### config.mk
export PLATFORM = ihp-sg13g2
export DESIGN_NAME = dvs_event_fifo_flat
export DESIGN_NICKNAME = d
export VERILOG_FILES = /design/src/rtl/dvs_ravens_pkg.sv /design/src/rtl/dvs_event_fifo_if.sv /design/src/rtl/dvs_event_fifo_mem.sv /design/src/rtl/dvs_event_fifo.sv /design/src/flat_wrapper.sv
export SDC_FILE = /design/constraint.sdc
export NUM_CORES = 1
export LEC_CHECK = 0
export BUFFER_PORTS_ARGS = -buffer_cell sg13g2_buf_2
export CAP_MARGIN = 10
export CORE_AREA = 18 18 421 424
export DETAILED_ROUTE_END_ITERATION = 10
export DIE_AREA = 0 0 439 442
export SLEW_MARGIN = 20
export SYNTH_ARGS = -nofsm -noshare
export SYNTH_HDL_FRONTEND = slang
export SYNTH_SLANG_ARGS = --single-unit
### constraint.sdc
create_clock -name clk -period 2.9 [get_ports clk]
set_input_delay 0.29 -clock clk [delete_from_list [all_inputs] [get_ports clk]]
set_output_delay 0.29 -clock clk [all_outputs]
set_load 0.02 [all_outputs]
### src/rtl/dvs_ravens_pkg.sv
// Shared DVS/RAVENS types: event field widths, packed event record, FIFO default depth.
// Ports: none (package). Provides dvs_event_t and the helper make_dvs_event().
// Imported by the event FIFO, its storage and its handshake interface.
package dvs_ravens_pkg;

   localparam int DVS_X_ADDR_BITS      = 9;
   localparam int DVS_Y_ADDR_BITS      = 9;
   localparam int TIMESTAMP_US_BITS    = 32;
   localparam int DVS_EVENT_FIFO_DEPTH = 16;

   typedef struct packed {
      logic [TIMESTAMP_US_BITS-1:0] timestamp;
      logic [DVS_Y_ADDR_BITS-1:0]   y;
      logic [DVS_X_ADDR_BITS-1:0]   x;
      logic                         polarity;
   } dvs_event_t;

   function automatic dvs_event_t make_dvs_event(
      input logic [DVS_X_ADDR_BITS-1:0]   x,
      input logic [DVS_Y_ADDR_BITS-1:0]   y,
      input logic [TIMESTAMP_US_BITS-1:0] ts,
      input logic                         pol
   );
      dvs_event_t ev;
      ev.timestamp = ts;
      ev.y         = y;
      ev.x         = x;
      ev.polarity  = pol;
      return ev;
   endfunction

endpackage

### src/rtl/dvs_event_fifo_if.sv
// Event stream bundle: AER-side write strobe with event fields, RAVENS-side valid/ready head.
// Ports: in_valid/in_x/in_y/in_timestamp/in_polarity (producer), out_* plus out_ready (consumer).
// master = testbench/producer+consumer view, slave = FIFO view.
interface dvs_event_fifo_if;
   import dvs_ravens_pkg::*;

   logic                         in_valid;
   logic [DVS_X_ADDR_BITS-1:0]   in_x;
   logic [DVS_Y_ADDR_BITS-1:0]   in_y;
   logic [TIMESTAMP_US_BITS-1:0] in_timestamp;
   logic                         in_polarity;

   logic                         out_valid;
   logic                         out_ready;
   logic [DVS_X_ADDR_BITS-1:0]   out_x;
   logic [DVS_Y_ADDR_BITS-1:0]   out_y;
   logic [TIMESTAMP_US_BITS-1:0] out_timestamp;
   logic                         out_polarity;

   modport master (
      output in_valid, in_x, in_y, in_timestamp, in_polarity, out_ready,
      input  out_valid, out_x, out_y, out_timestamp, out_polarity
   );

   modport slave (
      input  in_valid, in_x, in_y, in_timestamp, in_polarity, out_ready,
      output out_valid, out_x, out_y, out_timestamp, out_polarity
   );

endinterface

### src/rtl/dvs_event_fifo_mem.sv
// Event storage: register array, synchronous write port, asynchronous read port.
// Ports: clk, we_i/waddr_i/wdata_i (write), raddr_i -> rdata_o (combinational read).
// Contents are not reset; the owner gates the read data while the queue is empty.
module dvs_event_fifo_mem
   import dvs_ravens_pkg::*;
#(
   parameter int DEPTH = DVS_EVENT_FIFO_DEPTH,
   parameter int AW    = $clog2(DEPTH)
) (
   input  logic          clk,
   input  logic          we_i,
   input  logic [AW-1:0] waddr_i,
   input  dvs_event_t    wdata_i,
   input  logic [AW-1:0] raddr_i,
   output dvs_event_t    rdata_o
);

   dvs_event_t mem_q [DEPTH];

   always_ff @(posedge clk) begin
      if (we_i) begin
         mem_q[waddr_i] <= wdata_i;
      end
   end

   assign rdata_o = mem_q[raddr_i];

endmodule

### src/rtl/dvs_event_fifo.sv
// DVS event FIFO between the AER receiver and the RAVENS spike interface; first-word fall-through.
// Ports: clk, rst (sync, active-high), bus (event in / head out), clear_stats, occupancy,
// almost_full, overflow, drop_count. Write-to-out_valid latency 1 cycle; writes while full are dropped and counted.
module dvs_event_fifo
   import dvs_ravens_pkg::*;
#(
   parameter int DEPTH             = DVS_EVENT_FIFO_DEPTH,
   parameter int ALMOST_FULL_LEVEL = 12,
   parameter int DROP_CNT_BITS     = 16
) (
   input  logic                     clk,
   input  logic                     rst,
   dvs_event_fifo_if.slave          bus,
   input  logic                     clear_stats,
   output logic [$clog2(DEPTH):0]   occupancy,
   output logic                     almost_full,
   output logic                     overflow,
   output logic [DROP_CNT_BITS-1:0] drop_count
);

   localparam int AW = $clog2(DEPTH);
   localparam int PW = AW + 1;

   logic [PW-1:0]            wr_ptr_q, wr_ptr_d;
   logic [PW-1:0]            rd_ptr_q, rd_ptr_d;
   logic [PW-1:0]            occ_q, occ_d;
   logic                     af_q, af_d;
   logic                     ovf_q, ovf_d;
   logic [DROP_CNT_BITS-1:0] drop_q, drop_d;

   logic       empty, full;
   logic       do_wr, do_rd, drop;
   dvs_event_t wr_ev, rd_ev, head_ev;

   // Pointers carry one extra wrap bit so full and empty are distinguishable
   // without a separate counter.
   assign empty = (wr_ptr_q == rd_ptr_q);
   assign full  = (wr_ptr_q[AW-1:0] == rd_ptr_q[AW-1:0]) &&
                  (wr_ptr_q[AW] != rd_ptr_q[AW]);

   // Fullness is judged on the registered state, so a read in the same cycle
   // does not make room for a write that arrives while full.
   assign do_wr = bus.in_valid && !full;
   assign drop  = bus.in_valid && full;
   assign do_rd = bus.out_ready && !empty;

   assign wr_ev = make_dvs_event(bus.in_x, bus.in_y, bus.in_timestamp, bus.in_polarity);

   always_comb begin
      wr_ptr_d = wr_ptr_q + PW'(do_wr);
      rd_ptr_d = rd_ptr_q + PW'(do_rd);
      occ_d    = wr_ptr_d - rd_ptr_d;
      af_d     = (occ_d >= PW'(ALMOST_FULL_LEVEL));
   end

   // A drop in the same cycle as clear_stats wins: the cleared counter
   // restarts at one and the sticky flag stays set.
   always_comb begin
      ovf_d  = ovf_q;
      drop_d = drop_q;
      if (drop) begin
         ovf_d = 1'b1;
         if (clear_stats) begin
            drop_d = DROP_CNT_BITS'(1);
         end else if (drop_q != {DROP_CNT_BITS{1'b1}}) begin
            drop_d = drop_q + DROP_CNT_BITS'(1);
         end
      end else if (clear_stats) begin
         ovf_d  = 1'b0;
         drop_d = '0;
      end
   end

   always_ff @(posedge clk) begin
      if (rst) begin
         wr_ptr_q <= '0;
         rd_ptr_q <= '0;
         occ_q    <= '0;
         af_q     <= 1'b0;
         ovf_q    <= 1'b0;
         drop_q   <= '0;
      end else begin
         wr_ptr_q <= wr_ptr_d;
         rd_ptr_q <= rd_ptr_d;
         occ_q    <= occ_d;
         af_q     <= af_d;
         ovf_q    <= ovf_d;
         drop_q   <= drop_d;
      end
   end

   dvs_event_fifo_mem #(
      .DEPTH (DEPTH),
      .AW    (AW)
   ) u_mem (
      .clk     (clk),
      .we_i    (do_wr),
      .waddr_i (wr_ptr_q[AW-1:0]),
      .wdata_i (wr_ev),
      .raddr_i (rd_ptr_q[AW-1:0]),
      .rdata_o (rd_ev)
   );

   // Head is a pure function of registered pointers and storage, so out_ready
   // has no combinational path to the outputs. Stale storage is masked when empty.
   assign head_ev = empty ? '0 : rd_ev;

   assign bus.out_valid     = !empty;
   assign bus.out_x         = head_ev.x;
   assign bus.out_y         = head_ev.y;
   assign bus.out_timestamp = head_ev.timestamp;
   assign bus.out_polarity  = head_ev.polarity;

   assign occupancy   = occ_q;
   assign almost_full = af_q;
   assign overflow    = ovf_q;
   assign drop_count  = drop_q;

endmodule

### src/flat_wrapper.sv
// flat-port wrapper written by rule: the top's interface ports become plain ports
module dvs_event_fifo_flat import dvs_ravens_pkg::*;
#(
   parameter int DEPTH             = DVS_EVENT_FIFO_DEPTH,
   parameter int ALMOST_FULL_LEVEL = 12,
   parameter int DROP_CNT_BITS     = 16
)
  (clk, rst, clear_stats, occupancy, almost_full, overflow, drop_count, bus_in_valid, bus_in_x, bus_in_y, bus_in_timestamp, bus_in_polarity, bus_out_ready, bus_out_valid, bus_out_x, bus_out_y, bus_out_timestamp, bus_out_polarity);
  dvs_event_fifo_if bus_i ();
  input  logic clk;
  input  logic rst;
  input  logic clear_stats;
  output logic [$clog2(DEPTH):0] occupancy;
  output logic almost_full;
  output logic overflow;
  output logic [DROP_CNT_BITS-1:0] drop_count;
  input wire logic [$bits(bus_i.in_valid)-1:0] bus_in_valid;
  input wire logic [$bits(bus_i.in_x)-1:0] bus_in_x;
  input wire logic [$bits(bus_i.in_y)-1:0] bus_in_y;
  input wire logic [$bits(bus_i.in_timestamp)-1:0] bus_in_timestamp;
  input wire logic [$bits(bus_i.in_polarity)-1:0] bus_in_polarity;
  input wire logic [$bits(bus_i.out_ready)-1:0] bus_out_ready;
  output wire logic [$bits(bus_i.out_valid)-1:0] bus_out_valid;
  output wire logic [$bits(bus_i.out_x)-1:0] bus_out_x;
  output wire logic [$bits(bus_i.out_y)-1:0] bus_out_y;
  output wire logic [$bits(bus_i.out_timestamp)-1:0] bus_out_timestamp;
  output wire logic [$bits(bus_i.out_polarity)-1:0] bus_out_polarity;
  assign bus_i.in_valid = bus_in_valid;
  assign bus_i.in_x = bus_in_x;
  assign bus_i.in_y = bus_in_y;
  assign bus_i.in_timestamp = bus_in_timestamp;
  assign bus_i.in_polarity = bus_in_polarity;
  assign bus_i.out_ready = bus_out_ready;
  assign bus_out_valid = bus_i.out_valid;
  assign bus_out_x = bus_i.out_x;
  assign bus_out_y = bus_i.out_y;
  assign bus_out_timestamp = bus_i.out_timestamp;
  assign bus_out_polarity = bus_i.out_polarity;
  dvs_event_fifo #(.DEPTH(DEPTH), .ALMOST_FULL_LEVEL(ALMOST_FULL_LEVEL), .DROP_CNT_BITS(DROP_CNT_BITS)) u_core (.clk(clk), .rst(rst), .bus(bus_i), .clear_stats(clear_stats), .occupancy(occupancy), .almost_full(almost_full), .overflow(overflow), .drop_count(drop_count));
endmodule
Yosys cells after proc, flatten, opt, wreduce, memory -nomap -nowiden
Memories as Yosys holds them, arrays and structs flattened. A register that Yosys moved wholly into a read port is not among the register bits.
Cells that the tools add are included.
{"block": "totals", "n_memories": 1, "word_cells": 35, "out_inout_bits": 75, "ramBits": 816, "reg_bits": 33}
{"block": "op_classes", "n_lt_le_gt_ge": 1, "n_reduce_logical": 9, "n_eq_ne": 4, "mux": 10, "addsub": 4}
{"name": "u_core.u_mem.mem_q", "depth": 16, "width": 51, "rd": 1, "rd_ports_with_merged_regs": 1, "wr": 1, "line_no": "dvs_event_fifo_mem.sv:18", "source": "dvs_event_t mem_q [DEPTH];"}
{"operator": "16-bit two-way mux", "count": 4}
{"operator": "51-bit two-way mux", "count": 1}
{"operator": "16-bit by 1-bit adder with 16-bit output, second input constant", "count": 1}
{"operator": "16-bit != test, second input constant", "count": 1}
{"operator": "5-bit by 1-bit adder with 5-bit output", "count": 2}
{"operator": "5-bit == test", "count": 1}
{"operator": "5-bit by 4-bit >= comparator with 1-bit output, second input constant", "count": 1}
{"operator": "5-bit subtractor", "count": 1}
{"operator": "4-bit == test", "count": 1}
{"operator": "1-bit logical AND", "count": 4}
{"operator": "1-bit two-way mux", "count": 4}
{"operator": "4-bit two-way mux", "count": 1}
{"operator": "2-bit nonzero test", "count": 2}
{"operator": "1-bit logical NOT", "count": 2}
{"operator": "2-bit AND reduction", "count": 1}
{"operator": "1-bit != test", "count": 1}

Depth between registers and ports, before layout
Gate-level depths: netlist (run 1).
{"block": "logic_depth", "depth_word": 7, "mapped_depth": 13, "mapped_depth_nobuf": 8}

By module
Synthesis (run 1) repeated with hierarchy kept, for this count alone.
{"block": "unflattened", "cells_unflattened": 2596, "area_unflattened_um2": 73833.1}
{"module": "dvs_event_fifo_mem", "cells_per_inst": 2294, "area_each_um2": 69625.6, "instances": 1}
{"module": "dvs_event_fifo", "cells_per_inst": 302, "area_each_um2": 4207.5, "instances": 1}

Least setup slack after synthesis (run 1)
No wires, ideal clock.
{"block": "synth_timing", "path_type": "reg2out", "startpoint": "register u_core.rd_ptr_q[2]", "endpoint": "output port bus_out_timestamp[24]", "path_stages_with_launch": 8, "arrival_ps": 1430, "path_slack_ps": 1180, "path_buffers": 4, "required_time_ps": 2610, "path_cell_list": "dfrbpq_1 buf_2 buf_2 buf_2 buf_1 mux4_1 mux4_1 and2_1"}
{"block": "synth_between", "elab_chain_cells": 2}
{"item": "from (decl)", "line_no": "dvs_event_fifo.sv:25", "source": "logic [PW-1:0] rd_ptr_q, rd_ptr_d;"}
{"item": "from (signal assigned)", "line_no": "dvs_event_fifo.sv:84", "source": "rd_ptr_q <= rd_ptr_d;"}
{"item": "5-bit == test", "line_no": "dvs_event_fifo.sv:37", "source": "assign empty = (wr_ptr_q == rd_ptr_q);"}
{"item": "51-bit two-way mux", "line_no": "dvs_event_fifo.sv:106", "source": "assign head_ev = empty ? '0 : rd_ev;"}
{"item": "to (decl)", "line_no": "flat_wrapper.sv:26", "source": "output wire logic [$bits(bus_i.out_timestamp)-1:0] bus_out_timestamp;"}
Every way passes these cells.

Final worst setup path (run 1)
{"block": "layout_timing", "startpoint": "register u_core.rd_ptr_q[0]", "endpoint": "output port bus_out_timestamp[13]"}
The elaborated chain is that of the path after synthesis.

==> results of run 1 <==
cells in the final DEF, fill, tap and decap left out, types with 7 or more instances in the layout:
cell      instances
dfrbpq_1        849
tiehi           849
mux2_1          817
buf_1           310
mux4_1          255
buf_2           164
buf_16          130
and2_1           57
nor2_1           47
xnor2_1          22
o21ai_1          21
nand2_1          19
a21oi_1          18
inv_1            14
buf_4            12
nand4_1          11
nor3_1           10
nand3_1          10
nand2b_1          8
xor2_1            7
final cells by class:
type | instances | share of cell area (%)
clock buffers | 130 | 6.94
clock inverters | 1 | 0.00640
flip-flops and latches | 849 | 48.9
multi-input cells | 1346 | 32.0
inverters | 14 | 0.0918
repair buffers | 492 | 4.76
tie cells | 849 | 7.25
routing by layer:
layer   track usage [%]  wire [um]  up-vias
Metal1                -          -    11700
Metal3             14.5      59400      253
Metal5                0          0        -
Metal4            0.138       1890        0
Metal2             22.1      74700    10600
repair_timing:
item,in CTS,in global routing
endpoints found under the hold margin,0,1
gates resized for setup,0,1
setup endpoints to repair,0,2
hold buffers,0,1
path summary, 6_finish.rpt:
kind | start | endpoint | slack [ns] | cells past startpoint
worst max-delay path | u_core.rd_ptr_q[0] | bus_out_timestamp[13] | 0.18 | 9
worst min-delay path | bus_in_timestamp[2] | u_core.u_mem.mem_q[8][21] | 0.12 | 2
worst max register to register | u_core.rd_ptr_q[1] | u_core.u_mem.mem_q[3][44] | 0.60 | 8
worst min register to register | u_core.u_mem.mem_q[4][35] | u_core.u_mem.mem_q[4][35] | 0.31 | 1
cells by family (layout without fill, tap and decap cells):
kind of cell,Yosys count,count (layout)
other,1,849
flip-flops,849,849
XOR/XNOR,29,29
multiplexers,1072,1072
AO/OA/AOI/OAI,53,53
buffers and inverters,312,637
AND/OR/NAND/NOR,192,192
metrics by stage:
stage	utilization (%)	hold WS [ns]
after floorplan	-	0.299
after global placement	48.6	0.303
after detailed placement	48.6	0.309
after CTS	52.2	0.00774
after global routing	52.2	0.00169
final	52.2	0.125
power by group:
part / switching [mW] / total (mW) / internal (mW)
Sequential: 0.455 / 17.9 / 17.5
Combinational: 1.49 / 3.32 / 1.83
Clock: 3.46 / 9.96 / 6.50
flip-flops by register name, indices dropped and copies added (netlist names):
register	cells
u_core.rd_ptr_q	5
u_core.overflow	1
u_core.drop_count	16
u_core.wr_ptr_q	5
u_core.u_mem.mem_q	816
u_core.almost_full	1
u_core.occupancy	5
==> flow_summary.yaml, run 1 <==
drt:
  wl_per_cell_um: 37.0
  ant_nets: 0
  drt_iter0_markers: 946
  drc: 0
  drt-vias-per-instance: 6.10
  drt_wl_total_mm: 136
  vias: 22500
  drtPass1Iterations: 5
finish:
  seq_area_um2: 41600
  fill_cells: 8307
  final_cell_count_no_fill: 3681
  syn2layout_area_growth_pct: 17.4
  drive_gt1_share_pct: 8.77
  final_area_um2: 85000
  diodes: 0
  multi_input_area_um2: 27200
  nNetsFinal: 3732
yosys:
  synth_area_leaders: "dfrbpq_1 57%, mux2_1 20%, mux4_1 13%, buf_8 1.9%, buf_1 1.7%"
  synth_top_cell_area_share_pct: 57.4
  yosys_warnings: 1
  synth_cell_types: 37
  synth-xor-area-share_pct: 0.581
  synth-simple-area-share_pct: 2.40
  yosysTopAreaCell: "dfrbpq_1"
  syn_inst: 2508
  syn_area_um2: 72400
  ys_seq_elements: 849
  synth_comb_area_leader: "multiplexers"
  yosysMostFrequentCell: "dfrbpq_1"
  ys.flop_type: "dfrbpq_1"
  avgSynthCellArea_um2: 28.9
  synthTopCellsByCount: "849 x dfrbpq_1, 817 x mux2_1, 255 x mux4_1"
  yosysSeqAreaShare_pct: 57.4
  synth_compound_area_share_pct: 0.754
  synth_mux_area_share_pct: 33.9
global_route:
  grt_overflow: 0
  grt_usage_pct: 9.00
  grt_max_degree: 17
  grt_pass1_vias: 25000
  grt_first_pass_wirelength_mm: 202
  antenna_found_initial: 0
setup_path:
  crit_family: "buffers and inverters"
  critPathMaxFanout: 8
  critPathMostFrequentCell: "buf_1"
  slowest_stage: "buf_1"
  worstPathArrival_ns: 2.43
  crit_chain: "buf_1, buf_1, buf_1, buf_1, buf_1, mux4_1, mux4_1, and2_1, buf_2"
  worst_path_largest_cell_delay_ns: 0.29
  start_kind: "flop"
  end_kind: "output pin"
  critPathRequiredTime_ns: 2.61
  crit_buf_inv: 6
  crit_type: "flop to output pin"
timing:
  fin_tns_setup_ns: 0
  setup_viol: 0
  finalClockSkew_ns: 0.0223
  rsz0062_at_grt: "false"
  setup_ws_ns: 0.185
  finalCriticalPeriod_ns: 2.72
  min_period_over_period_pct: 93.6
  max_freq_mhz: 368
  drv_fanout: 1
  relSlewSlack_pct: 76.8
  worst_pin_slew_ns: 0.582
  hold_viol_final: 0
  final_max_slew_viol_count: 0
clock_network:
  clkTransAtPathRegs_ns: 0.03
  root_buffer: "buf_16"
  cts_max_level: 4
  numCtsBuffers: 124
  cts_setup_buffers: 0
  clk_latency_ns: 0.37
  cts_tree: "built"
  cts.path.max_buffers: 3
  cts_sinks: 849
placement:
  dpl_cell_area_um2: 79100
  place.gp.congestion: 0.472
  placed_cells: 3549
  place_ws_ns: 0.501
  io_buffer_count: 130
  dp_hpwl_mm: 101
power:
  total_power_mw: 31.2
  vdd_drop_max_mv: 5.75
  p_leak_nw: 5450
  powerDensity_nw_per_um2: 367
run_status:
  violations: "max-fanout violations"
  outcome: "finished with violations"
floorplan:
  chipWidth_um: 439
  std_cell_rows: 107
  core_um2: 163000
  taps: 0
  die_h_um: 442
  dieArea_um2: 194000
  start_util_pct: 44.5
  io_pins: 131
job:
  maxCapViolCount: 0
hold_path:
  min_path_type: "input port to flop"
No activity file was read; power rests on OpenSTA's default activity.
==> run 2, diff against run 1 <==
--- a/config.mk
+++ b/config.mk
@@ -7,9 +7,9 @@
 export LEC_CHECK = 0
 export BUFFER_PORTS_ARGS = -buffer_cell sg13g2_buf_2
 export CAP_MARGIN = 10
-export CORE_AREA = 18 18 421 424
+export CORE_AREA = 22 22 425 428
 export DETAILED_ROUTE_END_ITERATION = 10
-export DIE_AREA = 0 0 439 442
+export DIE_AREA = 0 0 447 450
 export SLEW_MARGIN = 20
 export SYNTH_ARGS = -nofsm -noshare
 export SYNTH_HDL_FRONTEND = slang
==> run 2 against run 1 <==
Effect of this change: the flow still finishes with violations (max-fanout violations); hold slack better by 0.0084 ns; non-clock buffer count up 5; first-iteration DRC count decreased by 1.5%; critical path type unchanged; register-to-register slack got worse by 0.10 ns; clock power is essentially flat; final cell count up 0.14%; sequential power barely moved; die area increased by 3.7%; wire length shrank 0.21%.
==> flow_summary.yaml, run 2 (synthesis results as in run 1) <==
setup_path:
  crit_chain: "buf_1, buf_1, buf_1, buf_1, buf_1, mux4_1, mux4_1, and2_1, buf_2"
  worstPathArrival_ns: 2.39
  slowest_stage: "buf_1"
  start_kind: "flop"
  critPathMaxFanout: 8
  end_kind: "output pin"
  critPathMostFrequentCell: "buf_1"
  crit_type: "flop to output pin"
  worst_path_largest_cell_delay_ns: 0.27
  critPathRequiredTime_ns: 2.61
  r2r_slack_ns: 0.50
clock_network:
  root_buffer: "buf_16"
  cts.path.max_buffers: 3
  numCtsBuffers: 124
  clk_latency_ns: 0.36
  cts_tree: "built"
  clkTransAtPathRegs_ns: 0.03
  cts_max_level: 4
  cts_sinks: 849
floorplan:
  dieArea_um2: 201000
  core_um2: 163000
  std_cell_rows: 107
  taps: 0
  io_pins: 131
  start_util_pct: 44.5
  die_h_um: 450
  chipWidth_um: 447
finish:
  diodes: 0
  nNetsFinal: 3737
  syn2layout_area_growth_pct: 17.4
  largest_reg_flops: 816
  regMostFlops: "u_core.u_mem.mem_q"
  layout_common_cells: "849 x dfrbpq_1, 849 x tiehi, 817 x mux2_1"
  drive_gt1_share_pct: 8.55
  post-route-util_pct: 52.2
timing:
  drv_fanout: 1
  setup_viol: 0
  max_freq_mhz: 373
  rsz0062_at_grt: "false"
  fin_tns_setup_ns: 0
  relSlewSlack_pct: 69.6
  finalClockSkew_ns: 0.00977
  hold_viol_final: 0
  final_max_slew_viol_count: 0
  worst_pin_slew_ns: 0.761
  min_period_over_period_pct: 92.5
  finalCriticalPeriod_ns: 2.68
drt:
  drtPass1Iterations: 4
  wl_metal4_mm: 1.64
  drc: 0
  ant_nets: 0
  drt_wl_total_mm: 136
  wl_metal3_mm: 61.0
  vias: 22500
  drt-vias-per-instance: 6.10
  wl_per_cell_um: 36.8
  metal2Wirelength_mm: 73.1
  drt_iter0_markers: 932
power:
  vdd_drop_max_mv: 7.31
  powerDensity_nw_per_um2: 367
  p_leak_nw: 5450
placement:
  io_buffer_count: 130
  dp_hpwl_mm: 99.2
  place.gp.congestion: 0.495
run_status:
  violations: "max-fanout violations"
  outcome: "finished with violations"
global_route:
  grt_first_pass_wirelength_mm: 203
  grt_usage_pct: 8.67
  grt_max_degree: 17
  grt_overflow: 0
  antenna_found_initial: 1
  grt_pass1_vias: 25200
job:
  maxCapViolCount: 0
hold_path:
  min_path_type: "input port to flop"
==> run 2: critical path, delay by kind of cell (launching register included) <==
family	cells	cell delay (ns)
buf+inv	6	1.36
mux	2	0.39
flops	1	0.20
simple gates	1	0.09
==> run 2: repair_timing <==
action | CTS | global route
resized for setup | 0 | 1
setup buffers | 0 | 0
endpoints found under the hold margin | 1 | 0
setup endpoints to repair | 0 | 2
hold buffers | 1 | 0
==> run 2: power by group <==
group	switching, mW	total (mW)	internal, mW
Combinational	1.49	3.31	1.82
Clock	3.45	9.96	6.50
Sequential	0.444	17.9	17.5
==> run 2: cell type report <==
| cell class | instances | area, um^2 |
|---|---|---|
| flip-flops and latches | 849 | 41600 |
| clock inverters | 1 | 5.44 |
| inverters | 14 | 78.0 |
| tie cells | 849 | 6160 |
| repair buffers | 497 | 4030 |
| fillers | 8296 | 77900 |
| multi-input cells | 1346 | 27200 |
| clock buffers | 130 | 5900 |
==> run 2: routing by layer <==
layer   vias up  GRT usage [%]  share of wire [%]
Metal1    11700              -                  -
Metal2    10600           21.1                 54
Metal3      240           14.2                 45
Metal4        4         0.0956                1.2
Metal5        -              0              0.012
==> run 2: worst paths after layout <==
check	from	to	depth (start not counted)
max	u_core.rd_ptr_q[0]	bus_out_y[0]	9
min	bus_in_timestamp[4]	u_core.u_mem.mem_q[11][23]	2
max reg2reg	u_core.rd_ptr_q[1]	u_core.u_mem.mem_q[8][1]	9
min reg2reg	u_core.overflow	u_core.overflow	2
==> run 2: metrics by stage <==
step                      cell area, um^2  instances  hold slack [ns]  power [mW]  setup slack (ns)
final                               85000       3686            0.133        31.2             0.216
after global routing                85000       3686           0.0354        32.0          0.000304
after CTS                           85000       3686           0.0365        31.3           0.00863
after detailed placement            79100       3554            0.295        21.4             0.429
after global placement              79100       3554            0.289        21.3             0.499
after floorplan                     78600       3356            0.299        20.4              1.18
==> run 3, diff against run 2 <==
==> constraint.sdc (replaced) <==
create_clock -name clk -period 2.9 [get_ports clk]
set_input_delay 0.29 -clock clk [delete_from_list [all_inputs] [get_ports clk]]
set_output_delay 0.29 -clock clk [all_outputs]
set_load 0.01 [all_outputs]
==> run 3 against run 2 <==
Effect of this change: the run still ends with max-fanout violations unresolved; critical path depth is 2 lower; final cell count down 0.19%; clock power barely moved; non-clock buffer count decreased by 7; die area did not move; total power fell by 0.37%; register-to-register slack better by 0.07 ns; setup slack improved by 0.021 ns; critical path type unchanged; critical endpoint is now bus_out_timestamp[1]; largest cell class unchanged.
==> flow_summary.yaml, run 3 (synthesis results as in run 1) <==
global_route:
  grt_overflow: 0
  grt_max_degree: 17
  antenna_found_initial: 2
  use_metal2_pct: 20.7
  grt_pass1_vias: 25100
  metal3_usage_pct: 14.4
  grt_first_pass_wirelength_mm: 201
  grt-busiest-layer: "Metal2"
  grt_usage_pct: 8.66
  use_metal4_pct: 0.131
floorplan:
  io_pins: 131
  core_um2: 163000
  die_h_um: 450
  taps: 0
  dieArea_um2: 201000
  start_util_pct: 44.5
  chipWidth_um: 447
  std_cell_rows: 107
timing:
  setup_viol: 0
  relSlewSlack_pct: 78.0
  finalClockSkew_ns: 0.0100
  worst_pin_slew_ns: 0.551
  max_freq_mhz: 376
  drv_fanout: 1
  final_max_slew_viol_count: 0
  finalCriticalPeriod_ns: 2.66
  rsz0062_at_grt: "false"
  hold_viol_final: 0
  setup_ws_ns: 0.237
  min_period_over_period_pct: 91.8
  fin_tns_setup_ns: 0
drt:
  wl_metal3_mm: 62.3
  metal2Wirelength_mm: 71.7
  drc: 0
  wl_metal4_mm: 1.80
  drt_iter0_markers: 1030
  ant_nets: 0
  drt_wl_total_mm: 136
  wl_per_cell_um: 36.9
  vias: 22400
  drt-vias-per-instance: 6.10
  drtPass1Iterations: 5
clock_network:
  numCtsBuffers: 124
  cts_max_level: 4
  cts_tree: "built"
  root_buffer: "buf_16"
  cts_hold_buf: 0
  cts_sinks: 849
  clk_latency_ns: 0.36
  clkTransAtPathRegs_ns: 0.03
  cts.path.max_buffers: 3
  cts_setup_buffers: 0
  cts_resized: 0
setup_path:
  rr_endpoint: "u_core.u_mem.mem_q[11][2]"
  crit_type: "flop to output pin"
  endpoint: "bus_out_timestamp[1]"
  slowest_stage: "buf_1"
  critPathRequiredTime_ns: 2.61
  critPathMaxFanout: 8
  crit_chain: "buf_1, buf_1, buf_1, mux4_1, mux4_1, and2_1, buf_2"
  reg2reg_from: "u_core.rd_ptr_q[1]"
  r2r_slack_ns: 0.57
  critPathLaunch: "u_core.rd_ptr_q[2]"
  worstPathArrival_ns: 2.37
  ff2ff_path_depth: 8
  start_kind: "flop"
  critPathMostFrequentCell: "buf_1"
  end_kind: "output pin"
  worst_path_largest_cell_delay_ns: 0.40
run_status:
  outcome: "finished with violations"
  violations: "max-fanout violations"
finish:
  seq_area_um2: 41600
  drive_gt1_share_pct: 8.83
  nNetsFinal: 3730
  multi_input_area_um2: 27200
  layout_common_cells: "849 x dfrbpq_1, 849 x tiehi, 817 x mux2_1"
  diodes: 0
  regMostFlops: "u_core.u_mem.mem_q"
  syn2layout_area_growth_pct: 17.3
  fill_cells: 8267
  largest_reg_flops: 816
  final_area_um2: 85000
placement:
  place.gp.congestion: 0.493
  io_buffer_count: 130
  dp_hpwl_mm: 99.7
  dpl_cell_area_um2: 79100
  place_ws_ns: 0.524
power:
  p_leak_nw: 5460
  total_power_mw: 31.1
  vdd_drop_max_mv: 5.46
  powerDensity_nw_per_um2: 365
hold_path:
  min_path_type: "input port to flop"
job:
  maxCapViolCount: 0
==> run 3: routing by layer <==
| metal | vias up | share of wire (%) |
|---|---|---|
| Metal5 | - | 0.018 |
| Metal4 | 6 | 1.3 |
| Metal3 | 255 | 46 |
| Metal2 | 10500 | 53 |
| Metal1 | 11600 | - |
==> run 3: report_power, final <==
part           internal [mW]  switching [mW]
combinational           1.82            1.39
clock                   6.50            3.45
sequential              17.5           0.432
total                   25.8            5.28
==> run 3: layout make-up <==
type,instances,share of cell area [%]
Clock inverter,1,0.00640
Multi-Input combinational cell,1346,32.1
Inverter,14,0.0918
Tie cell,849,7.25
Timing Repair Buffer,490,4.73
Clock buffer,130,6.94
Sequential cell,849,48.9
==> run 3: worst min-delay path by stage <==
stage / startpoint / to / slack (ns) / depth (start not counted)
floorplan: u_core.u_mem.mem_q[12][0] / u_core.u_mem.mem_q[12][0] / 0.30 / 1
global placement: u_core.overflow / u_core.overflow / 0.30 / 2
detailed placement: u_core.overflow / u_core.overflow / 0.31 / 2
CTS: rst / u_core.overflow / 0.05 / 2
global route: bus_in_timestamp[4] / u_core.u_mem.mem_q[8][23] / 0.05 / 2
finish: bus_in_timestamp[17] / u_core.u_mem.mem_q[12][36] / 0.13 / 2
==> run 3: critical path, delay by kind of cell, from the launching register on <==
kind,cells,cell delay (ns)
buffers and inverters,4,1.14
multiplexers,2,0.52
flip-flops,1,0.27
AND/OR/NAND/NOR,1,0.08
==> run 3: through the flow <==
step,cells,utilization (%),hold slack (ns)
3_5_place_dp,3548,48.6,0.309
5_1_grt,3679,52.2,0.0462
6_report,3679,52.2,0.129
2_1_floorplan,3356,-,0.299
3_3_place_gp,3548,48.6,0.297
4_1_cts,3679,52.2,0.0504
